<file path="config.mk">
export PLATFORM = asap7
export DESIGN_NAME = pattern_scan_ctrl
export DESIGN_NICKNAME = d
export VERILOG_FILES = /design/src/rtl/patterns_pkg.sv /design/src/rtl/pattern_scan_ctrl_beat_cnt.sv /design/src/rtl/pattern_scan_ctrl.sv
export SDC_FILE = /design/constraint.sdc
export NUM_CORES = 1
export LEC_CHECK = 0
export ABC_AREA = 1
export BUFFER_PORTS_ARGS = -buffer_cell BUFx2_ASAP7_75t_R
export CORE_MARGIN = 1
export CORE_UTILIZATION = 41
export CORNER = WC
export DETAILED_ROUTE_END_ITERATION = 10
export HOLD_SLACK_MARGIN = 8.0
export PLACE_DENSITY = 0.74
export SLEW_MARGIN = 20
export SYNTH_ARGS = -nofsm -noshare
export SYNTH_HDL_FRONTEND = slang
export SYNTH_HIERARCHICAL = 1
export SYNTH_MINIMUM_KEEP_SIZE = 0
export SYNTH_SLANG_ARGS = --single-unit
</file>
<file path="constraint.sdc">
# times in ps, capacitances in fF
create_clock -name clk -period 735 [get_ports clk]
set_input_delay 110.25 -clock clk [delete_from_list [all_inputs] [get_ports clk]]
set_output_delay 110.25 -clock clk [all_outputs]
set_load 2 [all_outputs]
</file>
<file path="src/rtl/patterns_pkg.sv">
// Shared definitions for the Patterns address sequencer: step codes, FSM states
// and default widths.
package patterns_pkg;

  localparam int ADDR_W_DEF = 12;
  localparam int LEN_W_DEF  = 8;

  // Counter step select: 00 -> +0, 01 -> +1, 10 -> +4, 11 -> +8.
  typedef enum logic [1:0] {
    ZERO  = 2'b00,
    ONE   = 2'b01,
    FOUR  = 2'b10,
    EIGHT = 2'b11
  } step_e;

  typedef enum logic [1:0] {
    S_IDLE  = 2'b00,
    S_FIRST = 2'b01,
    S_RUN   = 2'b10,
    S_DONE  = 2'b11
  } state_e;

endpackage

</file>
<file path="src/rtl/pattern_scan_ctrl_beat_cnt.sv">
// Remaining-beat down-counter for a scan run: loads the run length on start,
// decrements on each accepted beat and flags the final beat.
module beat_cnt #(
  parameter int LEN_W = 8
) (
  input  logic             clk,
  input  logic             rst_n,
  input  logic             load_i,
  input  logic [LEN_W-1:0] load_val_i,
  input  logic             dec_i,
  output logic             last_o
);

  logic [LEN_W-1:0] rem_q, rem_d;

  always_comb begin
    rem_d = rem_q;
    if (load_i) begin
      rem_d = load_val_i;
    end else if (dec_i && (rem_q != '0)) begin
      rem_d = rem_q - LEN_W'(1);
    end
  end

  // NOTE: sequential state is updated with non-blocking assignments only, so
  // every flop samples the pre-edge value of every other flop.
  always_ff @(posedge clk or negedge rst_n) begin
    if (!rst_n) begin
      rem_q <= '0;
    end else begin
      rem_q <= rem_d;
    end
  end

  assign last_o = (rem_q == LEN_W'(1));

endmodule

</file>
<file path="src/rtl/pattern_scan_ctrl.sv">
// Sequencer that drives the external step-adder Counter to produce an address
// run and presents it to a consumer over a valid/ready handshake.
module pattern_scan_ctrl
  import patterns_pkg::*;
#(
  parameter int ADDR_W = ADDR_W_DEF,
  parameter int LEN_W  = LEN_W_DEF
) (
  input  logic              clk,
  input  logic              rst_n,
  input  logic              start,
  input  logic [ADDR_W-1:0] start_addr,
  input  logic [1:0]        step_mode,
  input  logic [LEN_W-1:0]  run_len,
  input  logic              abort,
  input  logic              addr_rdy,
  input  logic [ADDR_W-1:0] cnt_out,
  output logic              cnt_enb,
  output logic [1:0]        Xmode,
  output logic [ADDR_W-1:0] LoadVal,
  output logic [ADDR_W-1:0] addr_out,
  output logic              addr_vld,
  output logic              busy,
  output logic              done,
  output logic              wrap
);

  state_e            state_q, state_d;
  logic [ADDR_W-1:0] base_q, base_d;
  step_e             mode_q, mode_d;
  logic              wrap_q, wrap_d;
  logic [ADDR_W-1:0] acc_q, acc_d;
  logic              chk_q, chk_d;
  logic              load, accept, last;

  beat_cnt #(.LEN_W(LEN_W)) u_beat_cnt (
    .clk        (clk),
    .rst_n      (rst_n),
    .load_i     (load),
    .load_val_i (run_len),
    .dec_i      (accept),
    .last_o     (last)
  );

  // NOTE: every output and next-state variable gets a default before the case,
  // so no path through this block can leave one unassigned and infer a latch.
  always_comb begin
    state_d  = state_q;
    base_d   = base_q;
    mode_d   = mode_q;
    wrap_d   = wrap_q;
    acc_d    = acc_q;
    chk_d    = 1'b0;
    load     = 1'b0;
    accept   = 1'b0;
    cnt_enb  = 1'b0;
    Xmode    = ZERO;
    LoadVal  = '0;
    addr_out = '0;
    addr_vld = 1'b0;
    busy     = 1'b0;
    done     = 1'b0;

    // The Counter result one cycle after a stepping accept is below the
    // accepted address only if the addition overflowed.
    if (chk_q && (cnt_out < acc_q)) begin
      wrap_d = 1'b1;
    end

    case (state_q)
      S_IDLE: begin
        if (start) begin
          base_d  = start_addr;
          mode_d  = step_e'(step_mode);
          wrap_d  = 1'b0;
          load    = 1'b1;
          state_d = (run_len != '0) ? S_FIRST : S_DONE;
        end
      end

      S_FIRST, S_RUN: begin
        addr_out = (state_q == S_FIRST) ? base_q : cnt_out;
        addr_vld = 1'b1;
        busy     = 1'b1;
        cnt_enb  = 1'b1;
        LoadVal  = addr_out;
        accept   = addr_rdy;
        // A stall forces step 0 so the Counter recirculates the current address.
        if (accept) begin
          Xmode = mode_q;
          acc_d = addr_out;
          chk_d = (mode_q != ZERO);
        end
        if (abort) begin
          state_d = S_IDLE;
        end else if (accept) begin
          state_d = last ? S_DONE : S_RUN;
        end
      end

      S_DONE: begin
        done    = 1'b1;
        state_d = S_IDLE;
      end

      default: state_d = S_IDLE;
    endcase
  end

  always_ff @(posedge clk or negedge rst_n) begin
    if (!rst_n) begin
      state_q <= S_IDLE;
      base_q  <= '0;
      mode_q  <= ZERO;
      wrap_q  <= 1'b0;
      acc_q   <= '0;
      chk_q   <= 1'b0;
    end else begin
      state_q <= state_d;
      base_q  <= base_d;
      mode_q  <= mode_d;
      wrap_q  <= wrap_d;
      acc_q   <= acc_d;
      chk_q   <= chk_d;
    end
  end

  assign wrap = wrap_q;

endmodule

</file>
==> results of run 1 <==
power by group through the flow:
stage / registers, mW / logic, mW / clock network [mW]
final: 0.108 / 0.232 / 0.0317
after global routing: 0.110 / 0.244 / 0.0336
after CTS: 0.108 / 0.233 / 0.0319
after detailed placement: 0.109 / 0.233 / 0
after global placement: 0.109 / 0.230 / 0
after floorplan: 0.103 / 0.209 / 0
routing by layer:
metal,global-route usage [%],up-vias
M1,-,1120
M2,15.6,1516
M3,13.5,148
M4,2.75,41
M5,2.52,0
M6,0,0
M7,0,-
worst max-delay path, cell delays in order, from the launching register on:
cell	delay [ps]
DFFASRHQNx1	148
XOR2x2	96
INVx1	117
NOR2x1	59
BUFx2	48
per-stage QoR:
stage | total power, mW | std cells | instance area [um^2]
2_1_floorplan | 0.312 | 346 | 41.6
3_3_place_gp | 0.339 | 463 | 46.6
3_5_place_dp | 0.342 | 463 | 46.6
4_1_cts | 0.373 | 471 | 47.5
5_1_grt | 0.387 | 471 | 47.5
6_report | 0.371 | 471 | 47.5
registers in the layout (all words and copies together) (netlist names):
name	count
acc_q	12
base_q	12
u_beat_cnt/rem_q	8
mode_q	2
state_q	2
chk_q	1
wrap	1
placed cells by master (no fill, tap or decap), drive strengths merged:
master	n
BUF	79
OAI22	4
DFFASRHQN	38
AND2	13
NAND3	1
AND5	1
AO21	36
XOR2	8
OR3	4
NAND2	37
MAJ	2
OR2	1
NOR2	49
XNOR2	8
AND3	6
INV	28
OR4	2
OAI21	18
TIEHI	38
AOI21	11
OA21	14
AOI22	1
cell type report:
cell class	instances	area, um^2
Sequential cell	38	14.4
Multi-Input combinational cell	216	21.9
Clock buffer	7	0.773
Inverter	27	1.27
Clock inverter	1	0.0729
Tap cell	72	2.10
Tie cell	38	1.66
Fill cell	530	48.1
Timing Repair Buffer	72	5.25
cell families (layout without fill, tap and decap cells):
family | after synthesis | count (layout)
AND/OR/NAND/NOR | 114 | 114
AO/OA/AOI/OAI | 84 | 84
buffers and inverters | 54 | 107
flip-flops | 38 | 38
XOR/XNOR | 16 | 16
adder cells (fa/ha/maj) | 2 | 2
other | 2 | 38
worst min-delay path by stage:
stage | slack (ps) | to | cells after the start | startpoint
floorplan | 82 | wrap$_DFF_PN0_ | 1 | wrap$_DFF_PN0_
global placement | 85 | wrap$_DFF_PN0_ | 1 | wrap$_DFF_PN0_
detailed placement | 86 | wrap$_DFF_PN0_ | 1 | wrap$_DFF_PN0_
CTS | 22 | acc_q[3]$_DFFE_PN0P_ | 1 | rst_n
global route | 20 | acc_q[0]$_DFFE_PN0P_ | 1 | rst_n
finish | 21 | acc_q[8]$_DFFE_PN0P_ | 1 | rst_n
==> run metrics, run 1 <==
fin crit period 664 ps; WL M2 295 um; clk root buf BUFx2; r2r setup slk 214 ps; register share of total power 29.0%; P per Cell Area 7820 mW/mm^2; Adder-Cell Fraction of Synth Area 0.655%; number of global-route vias before repair 2789; Die Height approximately 12 um; complex-gate fraction of the synthesized area a little over a fifth; GP Congestion approximately 0.52; r2r endpoint base_q[5]$_DFFE_PN0P_; CP Capture Type output port; Syn Std Cell Area 40.0 um^2; Inserted Diodes 0; Internal Power 0.202 mW; XOR/XNOR Fraction of Synth Area 6.41%; largest net degree at the start of global routing 27; mean number of vias per cell 6.00; Area Overhead vs Synth 18.5%; dpl ws 171 ps; final setup fails 0; die area 141 um^2; clock skew 11.7 ps; Routed Wire Length 788 um; Startpoint Class flip-flop; main combinational cell family by area after synthesis simple AND/OR/NAND/NOR gates; Synth area leaders DFFASRHQNx1 36%, NOR2x1 10%, AO21x1 7.6%, NAND2x1 7.6%, OAI21x1 5.2%; post-layout util roughly 50%; CTS Buf Count 5; relative slew slack 31.0%; worst hold slack 20.9 ps; routed len/inst 1.67 um; WL M3 368 um; first-pass GRT wire length between 1000 and 1500 um; gr ovfl total 0; fin crit share about 90%; Hold-fix buffers, CTS 0; status finished, final reports clean; Max Clock Freq 1510 MHz; largest area contributor in the netlist DFFASRHQNx1; Netlist cell types 31; crit-path max FO 17; Slew @ Worst Pin approximately 220 ps; post-synthesis async set-or-reset flop share 100%; most frequent cell after synthesis NOR2x1; Clk pwr share 8.5%; drt drc 0; Core Area 95.5 um^2; DR WL M4 78 um; clock tree buffer depth 2; WS Path Type reg2out; Worst Path Arrival 554 ps; RSZ-0062 raised after global routing no; flops & latches, synth 38; share of the synthesized area in the top cell type 36.0%; row cnt 36; Top FF cell, synth DFFASRHQNx1; I/O pin cnt 70; worst setup margin between 70 and 80 ps; Hold Fails Final Rpt 0; Hold Crit Class in2async; Routed Antenna Nets 0; Initial DRC Count between 70 and 80; post-cts sizing count 0; Lkg Pwr around 440 nW; Initial Util 41.9%; Post-Syn Area per Cell ~0.13 um^2; top layer in use M5; post-CTS setup buffers 0; crit path capture addr_out[4]; final setup TNS 0 ps; # nets final 437; die width about 12 um; simple-gate area share of the yosys netlist 26.0%; Sw Share 45.3%; gr usage total 6.98%; Slew Limit Fails 0; Final HPWL DP 623 um; Required @ worst endpoint 625 ps; vias 2825; maximum vdd drop roughly 2.5 mV; sequential fraction of the synthesis area 36.0%; CTS H-Tree Depth 2; RR Startpoint state_q[1]$_DFFE_PN0P_; CTS tree built; Clk pin slew, worst setup/hold paths approximately 64 ps; Net Switching 0.168 mW; Setup crit start state_q[1]$_DFFE_PN0P_; most instantiated cells after synthesis 47 x NOR2x1, 38 x DFFASRHQNx1, 35 x AO21x1, 35 x NAND2x1, 25 x INVx1; MaxCap Viol Count 0; share of layout cells above drive strength 1 33.3%; Skew-Pair Late Insertion Delay 83 ps; Worst R2R Path Depth 4; PortBufs 69; drt pass-1 iters 3; Yosys warning count 33; clk sinks 38; Comb pwr share roughly 62%; Post-Synthesis Cells 310
(Power assumes the default switching activity.)
==> run 2: changes to the inputs <==
CELL_PAD_IN_SITES_DETAIL_PLACEMENT = 0   (was default)
CELL_PAD_IN_SITES_GLOBAL_PLACEMENT = 1   (was default)
CTS_BUF_LIST = BUFx8_ASAP7_75t_R   (was default)
PLACE_DENSITY = 0.89   (was 0.74)
==> run 2 against run 1 <==
Compared with the run above: clock skew fell by 8.8 ps; sequential power is essentially flat; setup slack better by 29 ps; critical path type unchanged.
==> run metrics, run 2 (same netlist as run 1, synthesis figures left out) <==
Clk pin slew, worst setup/hold paths 23 ps (-42 ps); most frequent cells in the layout 70 x BUFx2, 47 x NOR2x1, 38 x DFFASRHQNx1, 38 x TIEHIx1; Startpoint Class flip-flop; Area Overhead vs Synth 19.3%; post-placement cell count 464 (+0.22%); WL M2 299 um (+1.4%); RSZ-0062 raised after global routing no; maximum vdd drop 2.44 mV (-3.8%); Crit path buffers/inverters 2 (unchanged); worst setup margin 99.5 ps (+28.5 ps); final setup fails 0 (unchanged); die area 141 um^2 (unchanged); status finished, final reports clean; placed inst area 46.8 um^2 (+0.38%); clk sinks 38 (unchanged); number of global-route vias before repair 2753 (-1.3%); first-pass GRT wire length 1250 um (-1.1%); critical-path cell list XOR2x2 -> INVx1 -> NOR2x1 -> BUFx2; CP peak stage delay 136 ps (-12 ps); MaxCap Viol Count 0 (unchanged); relative slew slack 36.4% (+5.3 points); Slew Limit Fails 0 (unchanged); dpl ws 171 ps (-0.546 ps); # nets final 438 (+0.23%); Skew-Pair Late Insertion Delay 67 ps (-16 ps); clock tree buffer depth 2 (unchanged); vias 2894 (+2.4%); top layer in use M5; DR WL M4 70 um (-10%); fin crit share 86.5% (-3.9 points); WS Path Type reg2out; Required @ worst endpoint 625 ps (about the same); CP Capture Type output port; fin crit period 635 ps (-28.5 ps); CTS tree built; Core Area 95.5 um^2 (unchanged); Worst Path Arrival 525 ps (-29 ps); P per Cell Area 7860 mW/mm^2 (+0.53%); Inserted Diodes 0 (unchanged); Final HPWL DP 626 um (+0.40%); gr ovfl total 0 (unchanged); I/O pin cnt 70 (unchanged); mean number of vias per cell 6.14 (+2.4%); clock skew 2.90 ps (-8.75 ps); Lkg Pwr 443 nW (+1.7%); Slew @ Worst Pin 204 ps (-17.1 ps); Max Clock Freq 1570 MHz (+4.5%); Initial DRC Count 41 (-43%); drt drc 0 (unchanged); r2r setup slk 258 ps (+44 ps); CTS Buf Count 5 (unchanged); post-cts sizing count 0 (unchanged); Die Height 11.9 um (unchanged); family with the most delay on the worst path buffers and inverters; clk root buf BUFx8; Hold-fix buffers, CTS 0 (unchanged); routed len/inst 1.67 um (-0.38%); Routed Antenna Nets 0 (unchanged); largest registers acc_q x12, base_q x12, u_beat_cnt/rem_q x8; CTS H-Tree Depth 2 (unchanged); Non-Filler Instances 471 (unchanged); final setup TNS 0 ps (unchanged); Hold Crit Class in2async; gr usage total 6.94% (-0.041 points); largest net degree at the start of global routing 37 (+37%); most common cell after layout, fill and taps aside BUFx2; GP Congestion 0.513 (-1.0%); share of layout cells above drive strength 1 33.3% (unchanged); PortBufs 69 (unchanged); Initial Util 41.9% (unchanged); design area 47.8 um^2 (+0.68%); WL M3 370 um (+0.54%); drt pass-1 iters 2 (-1); CP max stage cell DFFASRHQNx1; die width 11.9 um (unchanged); Routed Wire Length 785 um (-0.38%); row cnt 36 (unchanged); Hold Fails Final Rpt 0 (unchanged); crit-path max FO 17 (unchanged); Power Total 0.376 mW (+1.2%); post-CTS setup buffers 0 (unchanged)
run 2: final cells by class:
class / instances / area (um^2)
inverters: 27 / 1.27
clock inverters: 2 / 0.117
repair buffers: 73 / 5.42
tie cells: 38 / 1.66
fillers: 544 / 47.7
flip-flops and latches: 38 / 14.4
clock buffers: 5 / 0.875
multi-input cells: 216 / 21.9
well taps: 72 / 2.10
run 2: worst paths after layout:
path / from / endpoint / depth (start not counted)
worst max-delay path: state_q[1]$_DFFE_PN0P_ / LoadVal[8] / 4
worst min-delay path: rst_n / acc_q[7]$_DFFE_PN0P_ / 1
worst max register to register: state_q[1]$_DFFE_PN0P_ / u_beat_cnt/rem_q[6]$_DFFE_PN0P_ / 6
worst min register to register: wrap$_DFF_PN0_ / wrap$_DFF_PN0_ / 1
max in group asynchronous: rst_n / base_q[6]$_DFFE_PN0P_ / 2
min in group clk: start_addr[2] / base_q[2]$_DFFE_PN0P_ / 2
run 2: per-stage QoR:
stage	utilization (%)	hold WS, ps
after global placement	48.7	84.3
after detailed placement	49.0	86.8
final	50.0	44.0
after CTS	50.0	43.7
after global routing	50.0	43.5
after floorplan	-	81.6
run 2: metal layers:
metal	vias to the layer above	GRT usage, %
M7	-	0
M1	1121	-
M3	151	13.5
M6	0	0
M5	0	2.52
M2	1578	15.7
M4	44	2.46
run 2: worst register-to-register path: stages, from the launching register on:
cell and delay, ps:
DFFASRHQNx1 132, AND3x1 98, BUFx3 114, AOI21x1 42, NAND2x1 30, OAI21x1 19, NOR2x1 17
run 2: report_power, final:
part,total (mW),internal [mW],switching [mW]
Combinational,0.233,0.107,0.125
Clock,0.0349,0.0187,0.0162
Sequential,0.108,0.0819,0.0257
==> run 3: changes to the inputs <==
SYNTH_HIERARCHICAL = default   (was 1)
SYNTH_MINIMUM_KEEP_SIZE = default   (was 0)
==> run 3 against run 2 <==
Compared with the run above: die area decreased by 1.7%; flip-flop and latch count unchanged; critical path depth up 1; worst hold slack better by 0.85 ps; core utilization increased by 1.5 points; via count is 1.9% lower; clock skew up 0.24 ps; count of clock-buffer cells in the layout is 1 higher; sequential share of layout area grew 0.29 points; largest cell class unchanged; largest power group unchanged.
==> run metrics, run 3 <==
GP Congestion 0.538 (+4.8%); largest registers acc_q x12, base_q x12, u_beat_cnt.rem_q x8; post-cts sizing count 0 (unchanged); Initial DRC Count 51 (+24%); critical-path cell list XNOR2x2 -> INVx5 -> NAND2x2 -> NOR2x1 -> BUFx2; Post-Syn Area per Cell 0.127 um^2 (-1.4%); Lkg Pwr 428 nW (-3.4%); Netlist cell types 25 (-19%); share of layout cells above drive strength 1 30.1% (-3.3 points); worst hold slack 44.9 ps (+0.854 ps); I/O pin cnt 70 (unchanged); Fillers 519 (-4.6%); Worst R2R Path Depth 7 (+1); CP peak stage delay 139 ps (+2 ps); Initial Util 42.7% (+0.79 points); Hold-fix buffers, CTS 0 (unchanged); die width 11.8 um (-0.85%); Crit path buffers/inverters 2 (unchanged); gr usage total 6.94% (about the same); vias 2840 (-1.9%); CTS Buf Count 5 (unchanged); Syn Std Cell Area 39.2 um^2 (-2.0%); MaxCap Viol Count 0 (unchanged); share of the synthesized area in the top cell type 36.7% (+0.75 points); Inserted Diodes 0 (unchanged); Die Height 11.8 um (-0.85%); fin crit share 87.1% (+0.61 points); Hold Fails Final Rpt 0 (unchanged); Yosys warning count 1 (-97%); most common cell after layout, fill and taps aside BUFx2; CP Capture Type output port; most instantiated cells after synthesis 50 x NOR2x1, 38 x DFFASRHQNx1, 37 x NAND2x1; Clk pin slew, worst setup/hold paths 22 ps (about the same); WL M3 362 um (-2.2%); CP max stage cell DFFASRHQNx1; # nets final 437 (-0.23%); post-CTS setup buffers 0 (unchanged); Required @ worst endpoint 625 ps (about the same); Worst Path Arrival 530 ps (+4 ps); Skew-Pair Late Insertion Delay 67 ps (about the same); clk sinks 38 (unchanged); maximum vdd drop 2.26 mV (-7.6%); sequential fraction of the synthesis area 36.7% (+0.75 points); Startpoint Class flip-flop; DR WL M4 77 um (+10%); Slew @ Worst Pin 181 ps (-22.4 ps); Slew Limit Fails 0 (unchanged); drt pass-1 iters 2 (unchanged); crit-path max FO 20 (+3); flops & latches, synth 38 (unchanged); largest net degree at the start of global routing 36 (-2.7%); status finished, final reports clean; RSZ-0062 raised after global routing no; Routed Wire Length 759 um (-3.3%); Hold Crit Class in2async; placed inst area 46.2 um^2 (-1.3%); routed len/inst 1.62 um (-2.9%); drt drc 0 (unchanged); Post-Synthesis Cells 308 (-0.65%); FF+latch area 14.4 um^2 (unchanged); post-layout util 51.5% (+1.5 points); number of global-route vias before repair 2773 (+0.73%); register share of total power 27.7% (-1.0 points); most frequent cells in the layout 70 x BUFx2, 50 x NOR2x1, 38 x DFFASRHQNx1, 38 x TIEHIx1, 37 x NAND2x1; Area Overhead vs Synth 20.7%; PortBufs 69 (unchanged); Net Switching 0.170 mW (+1.5%); P per Cell Area 8030 mW/mm^2 (+2.2%); Power Total 0.380 mW (+1.3%); WL M2 274 um (-8.4%); Comb pwr share 62.3% (+0.3 points); Core Area 91.9 um^2 (-3.8%); Clk pwr share 10.0% (+0.7 points); Synth area leaders DFFASRHQNx1 37%, NOR2x1 11%, NAND2x1 8.3%, AO21x1 7.6%, OAI21x1 6.8%; design area 47.3 um^2 (-0.95%); Routed Antenna Nets 0 (unchanged); CTS H-Tree Depth 2 (unchanged); Internal Power 0.210 mW (+1.1%); Final HPWL DP 626 um (about the same); most frequent cell after synthesis NOR2x1; clock tree buffer depth 2 (unchanged); clock skew 3.15 ps (+0.245 ps); largest area contributor in the netlist DFFASRHQNx1; final setup TNS 0 ps (unchanged); first-pass GRT wire length 1240 um (-0.80%); fin crit period 640 ps (+4.47 ps); clk root buf BUFx8; post-synthesis async set-or-reset flop share 100% (unchanged); Sw Share 44.6% (+0.095 points); final setup fails 0 (unchanged); WS Path Type reg2out; Top FF cell, synth DFFASRHQNx1; mean number of vias per cell 6.06 (-1.4%); relative slew slack 43.4% (+7.0 points); row cnt 35 (-2.8%); Max Clock Freq 1560 MHz (-0.70%); Worst path depth 5 (+1); area of the multi-input gates 21.1 um^2 (-3.7%); die area 139 um^2 (-1.7%); gr ovfl total 0 (unchanged); CTS tree built; family with the most delay on the worst path flip-flops
run 3: changes by cell type in the layout (fill, tap and decap cells not counted), sizes merged, moves of 3 or more:
cell   before  now
OAI21      18   23
AOI22       1    4
OAI22       4    0
INV        29   34
OR3         4    1
NAND3       1    7
XNOR2       8    1
AND2       13    8
AOI21      11    7
run 3: final timing paths:
path | start | endpoint | slack, ps
worst max-delay path | state_q[1]$_DFFE_PN0P_ | Xmode[0] | 95
worst min-delay path | rst_n | mode_q[0]$_DFFE_PN0P_ | 45
worst max register to register | state_q[1]$_DFFE_PN0P_ | u_beat_cnt.rem_q[5]$_DFFE_PN0P_ | 126
worst min register to register | wrap$_DFF_PN0_ | wrap$_DFF_PN0_ | 86
max in group asynchronous | rst_n | acc_q[10]$_DFFE_PN0P_ | 546
min in group clk | start_addr[3] | base_q[3]$_DFFE_PN0P_ | 73
run 3: metal layers:
metal / share of wire (%) / global-route usage (%)
M7: 0 / 0
M4: 10 / 2.37
M3: 48 / 13.5
M6: 0 / 0
M2: 36 / 15.5
M5: 5.8 / 2.69
run 3: logic make-up after synthesis:
| family | after synthesis | synth area share, % |
|---|---|---|
| buffers and inverters | 59 | 9.29 |
| DFF | 38 | 36.7 |
| AOI/OAI and AO/OA | 84 | 22.2 |
| xor gates and xnor gates | 10 | 4.09 |
| and+or+nand+nor | 116 | 27.6 |
| other | 1 | 0.112 |
run 3: power by group through the flow:
stage	logic, mW	registers [mW]	clock network [mW]
2_1_floorplan	0.208	0.101	0
3_3_place_gp	0.234	0.106	0
3_5_place_dp	0.238	0.107	0
4_1_cts	0.239	0.106	0.0386
5_1_grt	0.250	0.108	0.0399
6_report	0.237	0.106	0.0380
run 3: metrics by stage:
| step | setup slack, ps | instances |
|---|---|---|
| floorplan | 251 | 345 |
| global placement | 143 | 459 |
| detailed placement | 128 | 461 |
| CTS | 94.9 | 469 |
| global route | 71.9 | 469 |
| finish | 95.1 | 469 |
run 3: cell type report:
class	count	area share, %
flip-flops and latches	38	30.4
multi-input cells	210	44.6
clock inverters	2	0.216
well taps	70	4.31
tie cells	38	3.51
repair buffers	73	11.5
clock buffers	6	2.22
inverters	32	3.20
